===== config.mk =====
export PLATFORM = ihp-sg13g2
export DESIGN_NAME = bit_serializer
export DESIGN_NICKNAME = d
export VERILOG_FILES = /design/src/rtl/bit_serializer.sv
export SDC_FILE = /design/constraint.sdc
export NUM_CORES = 1
export LEC_CHECK = 0
export BUFFER_PORTS_ARGS = -buffer_cell sg13g2_buf_4
export CAP_MARGIN = 20
export CORE_AREA = 30 30 93 96
export CTS_CLUSTER_DIAMETER = 60
export DETAILED_ROUTE_END_ITERATION = 8
export DIE_AREA = 0 0 123 126
export HOLD_SLACK_MARGIN = 0.15
export SLEW_MARGIN = 10
export SYNTH_ARGS = -nofsm -noshare
export SYNTH_HDL_FRONTEND = slang
export SYNTH_SLANG_ARGS = --single-unit

===== constraint.sdc =====
create_clock -name clk -period 0.9 [get_ports clk]
set_input_delay 0.135 -clock clk [delete_from_list [all_inputs] [get_ports clk]]
set_output_delay 0.135 -clock clk [all_outputs]
set_load 0.03 [all_outputs]

===== src/rtl/bit_serializer.sv =====
// rtl/bit_serializer.sv - parallel-to-serial front end for the serial sequence detector
module bit_serializer #(
    parameter int WIDTH     = 8,
    parameter int MSB_FIRST = 1,
    parameter int GAP       = 0
) (
    input  logic             clk,
    input  logic             rst,
    input  logic [WIDTH-1:0] din,
    input  logic             din_valid,
    output logic             din_ready,
    output logic             dout,
    output logic             dout_valid,
    output logic             busy,
    output logic             done
);

    localparam int BW = $clog2(WIDTH);
    // A zero-length gap still needs a legal one-bit counter; it simply never leaves 0.
    localparam int GW = (GAP > 0) ? $clog2(GAP + 1) : 1;
    localparam logic [BW-1:0] BIT_LAST = BW'(WIDTH - 1);
    localparam logic [GW-1:0] GAP_LAST = GW'((GAP > 0) ? GAP - 1 : 0);

    typedef enum logic [1:0] {
        S_IDLE  = 2'd0,
        S_SHIFT = 2'd1,
        S_GAP   = 2'd2
    } state_t;

    state_t           state;
    state_t           state_nxt;
    logic [WIDTH-1:0] sreg;
    logic [BW-1:0]    bit_cnt;
    logic [GW-1:0]    gap_cnt;
    logic             accept;
    logic             last_bit;
    logic             gap_end;

    assign last_bit = (state == S_SHIFT) && (bit_cnt == BIT_LAST);
    assign gap_end  = (state == S_GAP) && (gap_cnt == GAP_LAST);
    assign accept   = din_valid && din_ready;

    // Ready decode: idle, last bit when streaming without gap, or last gap cycle; never in reset.
    always_comb begin
        din_ready = 1'b0;
        if (!rst) begin
            case (state)
                S_IDLE:  din_ready = 1'b1;
                S_SHIFT: din_ready = last_bit && (GAP == 0);
                S_GAP:   din_ready = gap_end;
                default: din_ready = 1'b0;
            endcase
        end
    end

    // State register.
    always_ff @(posedge clk) begin
        if (rst) begin
            state <= S_IDLE;
        end else begin
            state <= state_nxt;
        end
    end

    // Next-state logic: a new word always restarts SHIFT, otherwise fall to GAP or IDLE.
    always_comb begin
        state_nxt = state;
        case (state)
            S_IDLE: begin
                if (accept) state_nxt = S_SHIFT;
            end
            S_SHIFT: begin
                if (last_bit) begin
                    if (accept)       state_nxt = S_SHIFT;
                    else if (GAP > 0) state_nxt = S_GAP;
                    else              state_nxt = S_IDLE;
                end
            end
            S_GAP: begin
                if (gap_end) state_nxt = accept ? S_SHIFT : S_IDLE;
            end
            default: state_nxt = S_IDLE;
        endcase
    end

    // Shift register and counters; a load takes precedence over shifting the final bit.
    always_ff @(posedge clk) begin
        if (rst) begin
            sreg    <= '0;
            bit_cnt <= '0;
            gap_cnt <= '0;
        end else if (accept) begin
            sreg    <= din;
            bit_cnt <= '0;
        end else if (state == S_SHIFT) begin
            if (MSB_FIRST != 0) sreg <= {sreg[WIDTH-2:0], 1'b0};
            else                sreg <= {1'b0, sreg[WIDTH-1:1]};
            bit_cnt <= last_bit ? '0 : bit_cnt + 1'b1;
            gap_cnt <= '0;
        end else if (state == S_GAP) begin
            gap_cnt <= gap_cnt + 1'b1;
        end
    end

    // Outputs decode only registered state, so din never reaches dout combinationally.
    assign dout       = (state == S_SHIFT) && ((MSB_FIRST != 0) ? sreg[WIDTH-1] : sreg[0]);
    assign dout_valid = (state == S_SHIFT);
    assign busy       = (state != S_IDLE);
    assign done       = last_bit;

endmodule


==> results of run 1 <==
## what timing repair did
| item | in CTS | in global routing |
|---|---|---|
| endpoints found under the hold margin | 12 | 0 |
| pin swaps | 2 | 8 |
| resized for setup | 8 | 3 |
| setup endpoints to repair | 9 | 10 |
| hold buffers | 9 | 0 |
| setup buffers | 4 | 6 |
## cells by family (layout without fill, tap and decap cells)
group | Yosys count | after routing | share of synthesized area
compound gates | 21 | 21 | 0.183
xor+xnor | 1 | 1 | 0.0114
buf+inv | 22 | 61 | 0.125
flops | 12 | 12 | 0.460
mux | 7 | 7 | 0.0994
other cells | 1 | 12 | 0.00568
simple gates | 17 | 17 | 0.115
## worst max-delay path by stage
stage                     end  slack (ns)  depth (start not counted)
floorplan           din_ready       0.004                          4
global placement    din_ready        0.02                          4
detailed placement    sreg[2]       -0.01                          3
CTS                 din_ready       -0.04                          4
global route        din_ready       -0.12                          4
finish              din_ready       -0.06                          4
## worst max-delay path, delay by kind of cell (launching register included)
| family | cells | cell delay [ns] |
|---|---|---|
| buffers and inverters | 1 | 0.09 |
| DFF | 1 | 0.21 |
| and+or+nand+nor | 3 | 0.36 |
## state kept, by name, indices dropped and copies added, names as in the netlist
name     cells
state        1
bit_cnt      3
sreg         8
## layer usage
| metal | GRT usage | routed length, um | vias up |
|---|---|---|---|
| Metal2 | 0.0693 | 1690 | 303 |
| Metal1 | - | - | 369 |
| Metal3 | 0.0365 | 1080 | 22 |
| Metal5 | 0 | 0 | - |
| Metal4 | 0 | 100 | 0 |
## where the power goes
| part | total (mW) | internal [mW] | switching, mW |
|---|---|---|---|
| Clock | 0.196 | 0.0793 | 0.116 |
| Combinational | 0.195 | 0.109 | 0.0852 |
| Sequential | 0.769 | 0.753 | 0.0159 |
## layout by cell type, fill, tap and decap left out, drive strengths merged
master	count
nor2	4
and2	2
dlygate4sd3	9
buf	35
tiehi	12
a22oi	1
a221oi	7
nand3	4
a21oi	5
nand2b	3
nor2b	1
mux2	7
a21o	1
nand2	1
or2	2
dfrbpq	12
xor2	1
o21ai	7
inv	17
## metrics by stage
step                hold slack [ns]  std cells   util
floorplan                     0.188         92      -
global placement              0.298        109  0.390
detailed placement            0.300        109  0.390
CTS                           0.220        126  0.452
global route                  0.217        131  0.463
finish                        0.217        131  0.463
## layout make-up
class                           count  area, um^2  area share
Sequential cell                    12         591       0.319
Timing Repair Buffer               40         513       0.277
Inverter                           17        92.5      0.0499
Multi-Input combinational cell     46         537       0.289
Tie cell                           12        87.1      0.0469
Clock buffer                        4        34.5      0.0186
==> results by group, run 1 <==
Route
  – DR iter-0 viols: 41
  – Vias: 694
  – Antenna Nets Post-Route: 0
  – DR WL/cell: 21.9 um
  – Routed wire length: 2870 um
  – DR vias/cell: 5.30
  – DR DRC count: 0
  – TritonRoute pass-1 iters: 4

Logic synthesis
  – Largest area contributor in the netlist: dfrbpq_1
  – Area of the mapped netlist: 1280 um^2
  – Synth Area per Inst: 15.8 um^2
  – Synthesized instance count: 81
  – Count leader, synth: inv_1
  – Post-synth top cells: inv_1 (17), dfrbpq_1 (12), a221oi_1 (7), mux2_1 (7), o21ai_1 (7)
  – Synth Register Bits: 12
  – Yosys cell types: 21
  – Most used DFF post-synth: dfrbpq_1
  – Seq/Total Area, Yosys: 0.460
  – Synth top area cells: dfrbpq_1 (46%), mux2_1 (9.9%), a221oi_1 (8.0%), inv_1 (7.2%), o21ai_1 (5.0%)
  – Top cell type's share of synthesized area: 0.460
  – Total number of yosys warnings: 1

Pwr
  – Peak supply drop: 4.40 mV
  – Tot Pwr: 1.16 mW
  – Power Density: 625 nW/um^2
  – Pleak: 149 nW

Global routing
  – Overall Global Routing Usage: 0.0254
  – Largest net degree at the start of global routing: 8
  – Vias in the first global route: 678
  – First-pass GRT wire length: 4380 um
  – Initial antenna violation count: 0
  – GRT overflow: 0

Setup path
  – Worst path max stage delay: 0.21 ns
  – CP arrival: 0.83 ns
  – Crit path from: bit_cnt[0]
  – Worst path slowest cell: dfrbpq_1
  – Worst r2r path cells: 5
  – FF-to-FF Start: bit_cnt[0]
  – Worst path cell trace: nand3_1 > and2_2 > nor2_2 > buf_8
  – CP Max Fanout: 4
  – CP endpoint kind: output port
  – Worst reg2reg setup slack: -0.04 ns
  – CP required: 0.76 ns
  – Startpoint types: flop
  – Critical path class: flop to output port
  – Reg-to-Reg End: sreg[1]

Worst hold path
  – Hold Path End: sreg[0]
  – WHS Path Cells: 4
  – Min-delay src: din[0]
  – Hold WC Path Type: input port to flop

Layout
  – Finished Cell Area: 1860 um^2
  – Layout Nets: 143
  – Layout area overhead: 45.3%
  – Ratio of cells with drive above 1 in the final layout: 0.229
  – Ant. Diodes: 0
  – Filler cells: 235

Floorplan
  – I/O pin total: 16
  – DIE HEIGHT: 126 um
  – FP Rows: 17
  – Tapcell count: 0
  – Initial Utilization: 0.319
  – Die width: 123 um
  – Die footprint: 15500 um^2
  – Core Area: 4010 um^2

Clock tree
  – Clock Tree Root: buf_2
  – Worst-path clk slew: 0.07 ns
  – Max clock buf depth: 2
  – CTS tree: done
  – Worst skew pair latency: 0.17 ns
  – Clock sink count: 12
  – Htree depth: 1
  – Cts bufs inserted: 3

Place
  – Post-place setup slack: -0.0139 ns
  – Area post-placement: 1560 um^2
  – RD Place Congestion: 0.501
  – Port bufs: 15
  – Detailed placement HPWL: 1970 um

Timing
  – Setup violators final: 9
  – RSZ-0062 raised after global routing: yes
  – Final hold vios: 0
  – Final worst clock skew: 0.000454 ns
  – Tcrit/Tclk final: 1.07
  – Slew margin rel.: 0.931
  – Tmin final: 0.963 ns
  – Max-fanout violation count: 0
  – Setup slack after layout: -0.0627 ns
  – Slew Limit Fails: 0
  – Fmax: 1040 MHz
  – Setup TNS: -0.297 ns
  – Slew at the pin closest to its max-slew limit: 0.173 ns

Status
  – Status: complete, but fails checks
  – Failing checks: setup timing

Run
  – Count of max-cap constraint violations: 0
(Power assumes the default switching activity.)
==> run 2: changes to the inputs <==
==> constraint.sdc (replaced) <==
create_clock -name clk -period 1 [get_ports clk]
set_input_delay 0.15 -clock clk [delete_from_list [all_inputs] [get_ports clk]]
set_output_delay 0.15 -clock clk [all_outputs]
set_load 0.03 [all_outputs]
==> run 2 against run 1 <==
Net effect: global-route usage is 0.097 points lower; largest power group unchanged; utilization down 3.3 points; non-clock buffer count is 10 lower; largest cell class unchanged; first-iteration DRC count down 9.8%; register-to-register slack improved by 0.11 ns; clock-buffer cell count fell by 1; the flow now finishes without violations.
==> results by group, run 2 (synthesized netlist as in run 1, its figures left out) <==
Status
  – Status: complete, no violations (was complete, but fails checks)

Layout
  – Layout Nets: 133 (was 143)
  – Final core occ: 0.430 (was 0.463)
  – Largest register FFs: 8 (unchanged)
  – Area of the multi-input gates: 532 um^2 (was 537 um^2)
  – Register area: 595 um^2 (was 591 um^2)
  – Commonest non-fill, non-tap cell in the layout: inv_1 (unchanged)
  – Filler cells: 251 (was 235)
  – Largest registers: sreg: 8 flops, bit_cnt: 3 flops, state: 1 flops (unchanged)
  – Ratio of cells with drive above 1 in the final layout: 0.242 (was 0.229)
  – Ant. Diodes: 0 (unchanged)
  – Commonest cells after routing, fill and taps aside: inv_1 (17), buf_4 (14), tiehi (12) (was inv_1 (17), buf_4 (14), tiehi (12), buf_1 (12), dfrbpq_1 (10))
  – Post-Layout Cell Count: 120 (was 131)
  – Largest Register: sreg (unchanged)
  – Layout area overhead: 35.1% (was 45.3%)

Clock tree
  – Clock Tree Root: buf_2 (unchanged)
  – Worst skew pair latency: 0.17 ns (about the same)
  – Max clock buf depth: 2 (unchanged)
  – CTS tree: done (unchanged)
  – Cts bufs inserted: 3 (unchanged)
  – Worst-path clk slew: 0.07 ns (about the same)
  – Htree depth: 1 (unchanged)
  – Clock sink count: 12 (unchanged)

Route
  – DR WL/cell: 22.7 um (was 21.9 um)
  – TritonRoute pass-1 iters: 4 (unchanged)
  – DR iter-0 viols: 37 (was 41)
  – Vias: 631 (was 694)
  – DR DRC count: 0 (unchanged)
  – WL Metal2: 1530 um (was 1690 um)
  – Metal3 WL: 1130 um (was 1080 um)
  – DR vias/cell: 5.26 (was 5.30)
  – Metal4 wire length: 54 um (was 100 um)
  – Routed wire length: 2720 um (was 2870 um)
  – Antenna Nets Post-Route: 0 (unchanged)

Timing
  – Fmax: 1070 MHz
  – Slew Limit Fails: 0 (unchanged)
  – Max-fanout violation count: 0 (unchanged)
  – Tcrit/Tclk final: 0.933
  – Final worst clock skew: 0.00652 ns (was 0.000454 ns)
  – RSZ-0062 raised after global routing: yes (unchanged)
  – Hold slack: 0.152 ns (was 0.217 ns)
  – Slew at the pin closest to its max-slew limit: 0.316 ns (was 0.173 ns)
  – Tmin final: 0.933 ns
  – Final hold vios: 0 (unchanged)
  – Setup violators final: 0 (was 9)
  – Slew margin rel.: 0.874 (was 0.931)

Floorplan
  – Tapcell count: 0 (unchanged)
  – I/O pin total: 16 (unchanged)
  – DIE HEIGHT: 126 um (unchanged)
  – Initial Utilization: 0.319 (unchanged)
  – Die footprint: 15500 um^2 (unchanged)
  – Die width: 123 um (unchanged)
  – FP Rows: 17 (unchanged)
  – Core Area: 4010 um^2 (unchanged)

Pwr
  – Power Density: 587 nW/um^2 (was 625 nW/um^2)
  – Pleak: 152 nW (was 149 nW)
  – Tot Pwr: 1.01 mW (was 1.16 mW)
  – Peak supply drop: 3.36 mV (was 4.40 mV)

Place
  – RD Place Congestion: 0.497 (was 0.501)
  – Placed insts: 108 (was 109)
  – Port bufs: 15 (unchanged)
  – Detailed placement HPWL: 2020 um (was 1970 um)

Setup path
  – CP required: 1.02 ns (was 0.76 ns)
  – Worst path slowest cell: a21oi_1 (was dfrbpq_1)
  – Critical path class: flop to flop (was flop to output port)
  – CP endpoint kind: flop (was output port)
  – FF-to-FF Start: bit_cnt[1] (was bit_cnt[0])
  – CP Max Fanout: 7 (was 4)
  – Startpoint types: flop (unchanged)
  – Worst path max stage delay: 0.30 ns (was 0.21 ns)
  – Reg-to-Reg End: sreg[3] (was sreg[1])
  – Worst reg2reg setup slack: 0.07 ns (was -0.04 ns)
  – CP arrival: 0.96 ns (was 0.83 ns)
  – Worst path cell trace: nand3_1 > a21oi_1 > a221oi_1 (was nand3_1 > and2_2 > nor2_2 > buf_8)
  – Worst r2r path cells: 3 (was 5)

Run
  – Count of max-cap constraint violations: 0 (unchanged)

Worst hold path
  – WHS Path Cells: 3 (was 4)
  – Hold WC Path Type: input port to flop (unchanged)
  – Hold Path End: sreg[2] (was sreg[0])
  – Min-delay src: din[2] (was din[0])

Global routing
  – Largest net degree at the start of global routing: 9 (was 8)
  – Initial antenna violation count: 0 (unchanged)
  – Vias in the first global route: 655 (was 678)
  – GRT overflow: 0 (unchanged)
  – Overall Global Routing Usage: 0.0244 (was 0.0254)
  – First-pass GRT wire length: 4180 um (was 4380 um)
[run 2: cell types whose count changed in the layout (fill, tap and decap cells not counted), moves of 2 or more]
cell,before,now
buf_1,12,8
buf_2,7,5
dfrbpq_1,10,8
dfrbpq_2,2,4
dlygate4sd3_1,9,4
[run 2: report_power, final]
group / internal (mW) / switching, mW / total (mW)
sequential: 0.680 / 0.0152 / 0.695
clock: 0.0602 / 0.0989 / 0.159
combinational: 0.0851 / 0.0734 / 0.159
[run 2: how the worst max path moves through the flow]
stage	from	end	slack [ns]	cells after the start
after floorplan	state[0]	sreg[1]	0.09	4
after global placement	bit_cnt[0]	sreg[2]	0.12	3
after detailed placement	bit_cnt[0]	sreg[3]	0.04	3
after CTS	bit_cnt[1]	din_ready	0.005	4
after global routing	bit_cnt[2]	sreg[3]	-0.03	3
final	bit_cnt[1]	sreg[3]	0.07	3
[run 2: what timing repair did]
action                     CTS  global route
hold endpoints to repair     7             0
setup buffers                1             4
resized for setup            2             9
setup endpoints to repair    2            10
pin swaps                    1             4
hold buffers                 4             0
[run 2: layout make-up]
cell class | count | share of cell area
Sequential cell | 12 | 0.345
Inverter | 17 | 0.0536
Multi-Input combinational cell | 46 | 0.308
Tie cell | 12 | 0.0505
Timing Repair Buffer | 30 | 0.227
Clock buffer | 3 | 0.0158
[run 2: per-layer routing]
metal,global-route usage,up-vias,part of all wire
Metal2,0.0577,274,0.56
Metal3,0.0419,12,0.42
Metal5,0,-,0
Metal4,0,0,0.020
Metal1,-,345,-
[run 2: worst max-delay path, delay by kind of cell, from the launching register on]
kind	cells	cell delay, ns
flip-flops	1	0.21
AO/OA/AOI/OAI	2	0.46
AND/OR/NAND/NOR	1	0.12
[run 2: per-stage QoR]
step,instance area [um^2],setup slack [ns],TNS (ns)
after detailed placement,1560,0.0405,0
final,1730,0.0670,0
after global routing,1730,-0.0277,-0.0996
after global placement,1560,0.115,0
after CTS,1660,0.00527,0
after floorplan,1360,0.0881,0
==> run 3: changes to the inputs <==
--- a/config.mk
+++ b/config.mk
@@ -5,12 +5,12 @@
 export SDC_FILE = /design/constraint.sdc
 export NUM_CORES = 1
 export LEC_CHECK = 0
-export BUFFER_PORTS_ARGS = -buffer_cell sg13g2_buf_4
+export BUFFER_PORTS_ARGS = -buffer_cell sg13g2_buf_2
 export CAP_MARGIN = 20
-export CORE_AREA = 30 30 93 96
+export CORE_AREA = 18 18 81 84
 export CTS_CLUSTER_DIAMETER = 60
 export DETAILED_ROUTE_END_ITERATION = 8
-export DIE_AREA = 0 0 123 126
+export DIE_AREA = 0 0 99 102
 export HOLD_SLACK_MARGIN = 0.15
 export SLEW_MARGIN = 10
 export SYNTH_ARGS = -nofsm -noshare
==> run 3 against run 2 <==
Net effect: clock power is 3% lower; clock-buffer cell count stayed put; die area is 35% lower; critical path depth is 1 higher; flip-flop and latch count stayed put; highest routed layer unchanged; via count is 2.9% lower; worst hold slack better by 0.012 ns; routed wire length is 7.2% lower; design area is 4.5% lower; combinational power is 8% lower; largest cell class unchanged.
==> results by group, run 3 (synthesized netlist as in run 1, its figures left out) <==
Floorplan
  – DIE HEIGHT: 102 um (was 126 um)
  – FP Rows: 17 (unchanged)
  – Initial Utilization: 0.319 (unchanged)
  – Tapcell count: 0 (unchanged)
  – Die width: 99 um (was 123 um)
  – I/O pin total: 16 (unchanged)
  – Core Area: 4010 um^2 (unchanged)
  – Die footprint: 10100 um^2 (was 15500 um^2)

Pwr
  – Clock power frac: 0.156 (was 0.157)
  – Peak supply drop: 4.35 mV (was 3.36 mV)
  – Combinational share of power: 0.147 (was 0.157)
  – Sw power: 0.182 mW (was 0.188 mW)
  – Flop pwr share: 0.698 (was 0.686)
  – Power Density: 605 nW/um^2 (was 587 nW/um^2)
  – Sw Ratio: 0.183 (was 0.185)
  – Internal power: 0.814 mW (was 0.825 mW)
  – Pleak: 156 nW (was 152 nW)
  – Tot Pwr: 0.996 mW (was 1.01 mW)

Setup path
  – Reg-to-Reg End: sreg[6] (was sreg[3])
  – Critical path class: flop to flop (unchanged)
  – Worst r2r path cells: 4 (was 3)
  – Startpoint types: flop (unchanged)
  – CP arrival: 0.97 ns (was 0.96 ns)
  – CP required: 1.02 ns (about the same)
  – Crit path from: bit_cnt[0] (was bit_cnt[1])
  – CP endpoint: sreg[6] (was sreg[3])
  – Worst reg2reg setup slack: 0.05 ns (was 0.07 ns)
  – FF-to-FF Start: bit_cnt[0] (was bit_cnt[1])
  – CP endpoint kind: flop (unchanged)
  – CP Max Fanout: 7 (unchanged)

Clock tree
  – Clock Tree Root: buf_2 (unchanged)
  – Worst-path clk slew: 0.07 ns (about the same)
  – Htree depth: 1 (unchanged)
  – Cts bufs inserted: 3 (unchanged)
  – Max clock buf depth: 2 (unchanged)
  – Worst skew pair latency: 0.17 ns (about the same)
  – CTS tree: done (unchanged)
  – Clock sink count: 12 (unchanged)

Timing
  – Final worst clock skew: 0.00784 ns (was 0.00652 ns)
  – Tmin final: 0.954 ns (was 0.933 ns)
  – Fmax: 1050 MHz (was 1070 MHz)
  – Slew margin rel.: 0.927 (was 0.874)
  – Max-fanout violation count: 0 (unchanged)
  – Final hold vios: 0 (unchanged)
  – Slew at the pin closest to its max-slew limit: 0.184 ns (was 0.316 ns)
  – Tcrit/Tclk final: 0.954 (was 0.933)
  – Setup violators final: 0 (unchanged)
  – RSZ-0062 raised after global routing: yes (unchanged)
  – Slew Limit Fails: 0 (unchanged)

Route
  – DR WL/cell: 21.4 um (was 22.7 um)
  – Metal3 WL: 1010 um (was 1130 um)
  – Metal4 wire length: 62 um (was 54 um)
  – Vias: 613 (was 631)
  – WL Metal2: 1450 um (was 1530 um)
  – TritonRoute pass-1 iters: 4 (unchanged)
  – Antenna Nets Post-Route: 0 (unchanged)
  – DR vias/cell: 5.19 (was 5.26)
  – Routed wire length: 2520 um (was 2720 um)
  – DR iter-0 viols: 46 (was 37)
  – DR DRC count: 0 (unchanged)

Worst hold path
  – Min-delay src: din[4] (was din[2])
  – Hold WC Path Type: input port to flop (unchanged)

Layout
  – Commonest cells after routing, fill and taps aside: buf_2 (19), inv_1 (17), tiehi (12) (was inv_1 (17), buf_4 (14), tiehi (12))
  – Commonest non-fill, non-tap cell in the layout: buf_2 (was inv_1)
  – Layout area overhead: 29.0% (was 35.1%)
  – Largest registers: sreg: 8 flops, bit_cnt: 3 flops, state: 1 flops (unchanged)
  – Layout Nets: 131 (was 133)
  – Largest Register: sreg (unchanged)
  – Final core occ: 0.411 (was 0.430)
  – Ant. Diodes: 0 (unchanged)
  – Ratio of cells with drive above 1 in the final layout: 0.263 (was 0.242)
  – Largest register FFs: 8 (unchanged)
  – Post-Layout Cell Count: 118 (was 120)
  – Finished Cell Area: 1650 um^2 (was 1730 um^2)

Global routing
  – GRT overflow: 0 (unchanged)
  – Largest net degree at the start of global routing: 9 (unchanged)
  – Vias in the first global route: 617 (was 655)
  – First-pass GRT wire length: 3800 um (was 4180 um)
  – Overall Global Routing Usage: 0.0357 (was 0.0244)
  – Initial antenna violation count: 0 (unchanged)

Place
  – Placed insts: 106 (was 108)
  – RD Place Congestion: 0.474 (was 0.497)
  – Port bufs: 15 (unchanged)
  – Detailed placement HPWL: 1790 um (was 2020 um)
  – Area post-placement: 1470 um^2 (was 1560 um^2)

Run
  – Count of max-cap constraint violations: 0 (unchanged)

Status
  – Status: complete, no violations (unchanged)
==> run 3: cell count changes in the layout (fill, tap and decap cells not counted), sizes merged <==
cell	delta
dlygate4sd3	-1
buf	-1
==> run 3: layout make-up <==
class                   count  area, um^2
fillers                   257        2360
clock buffers               3        27.2
inverters                  17        92.5
flip-flops and latches     12         595
multi-input cells          46         537
repair buffers             28         308
tie cells                  12        87.1
==> run 3: power groups by stage <==
stage          Combinational [mW]  Clock [mW]  Sequential (mW)
2_1_floorplan              0.0909           0            0.703
3_3_place_gp                0.119           0            0.706
3_5_place_dp                0.123           0            0.708
4_1_cts                     0.130       0.161            0.697
5_1_grt                     0.160       0.184            0.695
6_report                    0.146       0.155            0.695
==> run 3: layer usage <==
layer,share of wire,vias to the layer above,track usage
Metal1,-,342,-
Metal2,0.58,259,0.0945
Metal3,0.40,12,0.0524
Metal4,0.025,0,0
Metal5,0,-,0
==> run 3: repair_timing <==
| item | CTS | global route |
|---|---|---|
| hold endpoints to repair | 4 | 1 |
| gates resized for setup | 3 | 10 |
| pin swaps | 1 | 3 |
| setup buffers | 1 | 5 |
| hold buffers | 2 | 1 |
| setup endpoints to repair | 2 | 8 |
==> run 3: worst max-delay path, stage by stage, from the launching register on <==
cell	delay [ns]
dfrbpq_2	0.23
nand3_1	0.11
and2_2	0.13
buf_1	0.14
a221oi_1	0.19
==> run 3: worst min path at each step <==
stage	slack (ns)	depth (start not counted)	end
after floorplan	0.20	1	bit_cnt[0]
after global placement	0.30	2	sreg[1]
after detailed placement	0.30	2	sreg[1]
after CTS	0.15	3	sreg[5]
after global routing	0.16	3	sreg[4]
final	0.16	3	sreg[4]
==> run 3: through the flow <==
| step | setup TNS [ns] | setup WS (ns) | hold WS, ns |
|---|---|---|---|
| 3_3_place_gp | 0 | 0.126 | 0.300 |
| 5_1_grt | -0.0658 | -0.0199 | 0.160 |
| 6_report | 0 | 0.0460 | 0.164 |
| 3_5_place_dp | 0 | 0.0477 | 0.303 |
| 4_1_cts | 0 | 0.000180 | 0.152 |
| 2_1_floorplan | 0 | 0.0881 | 0.203 |
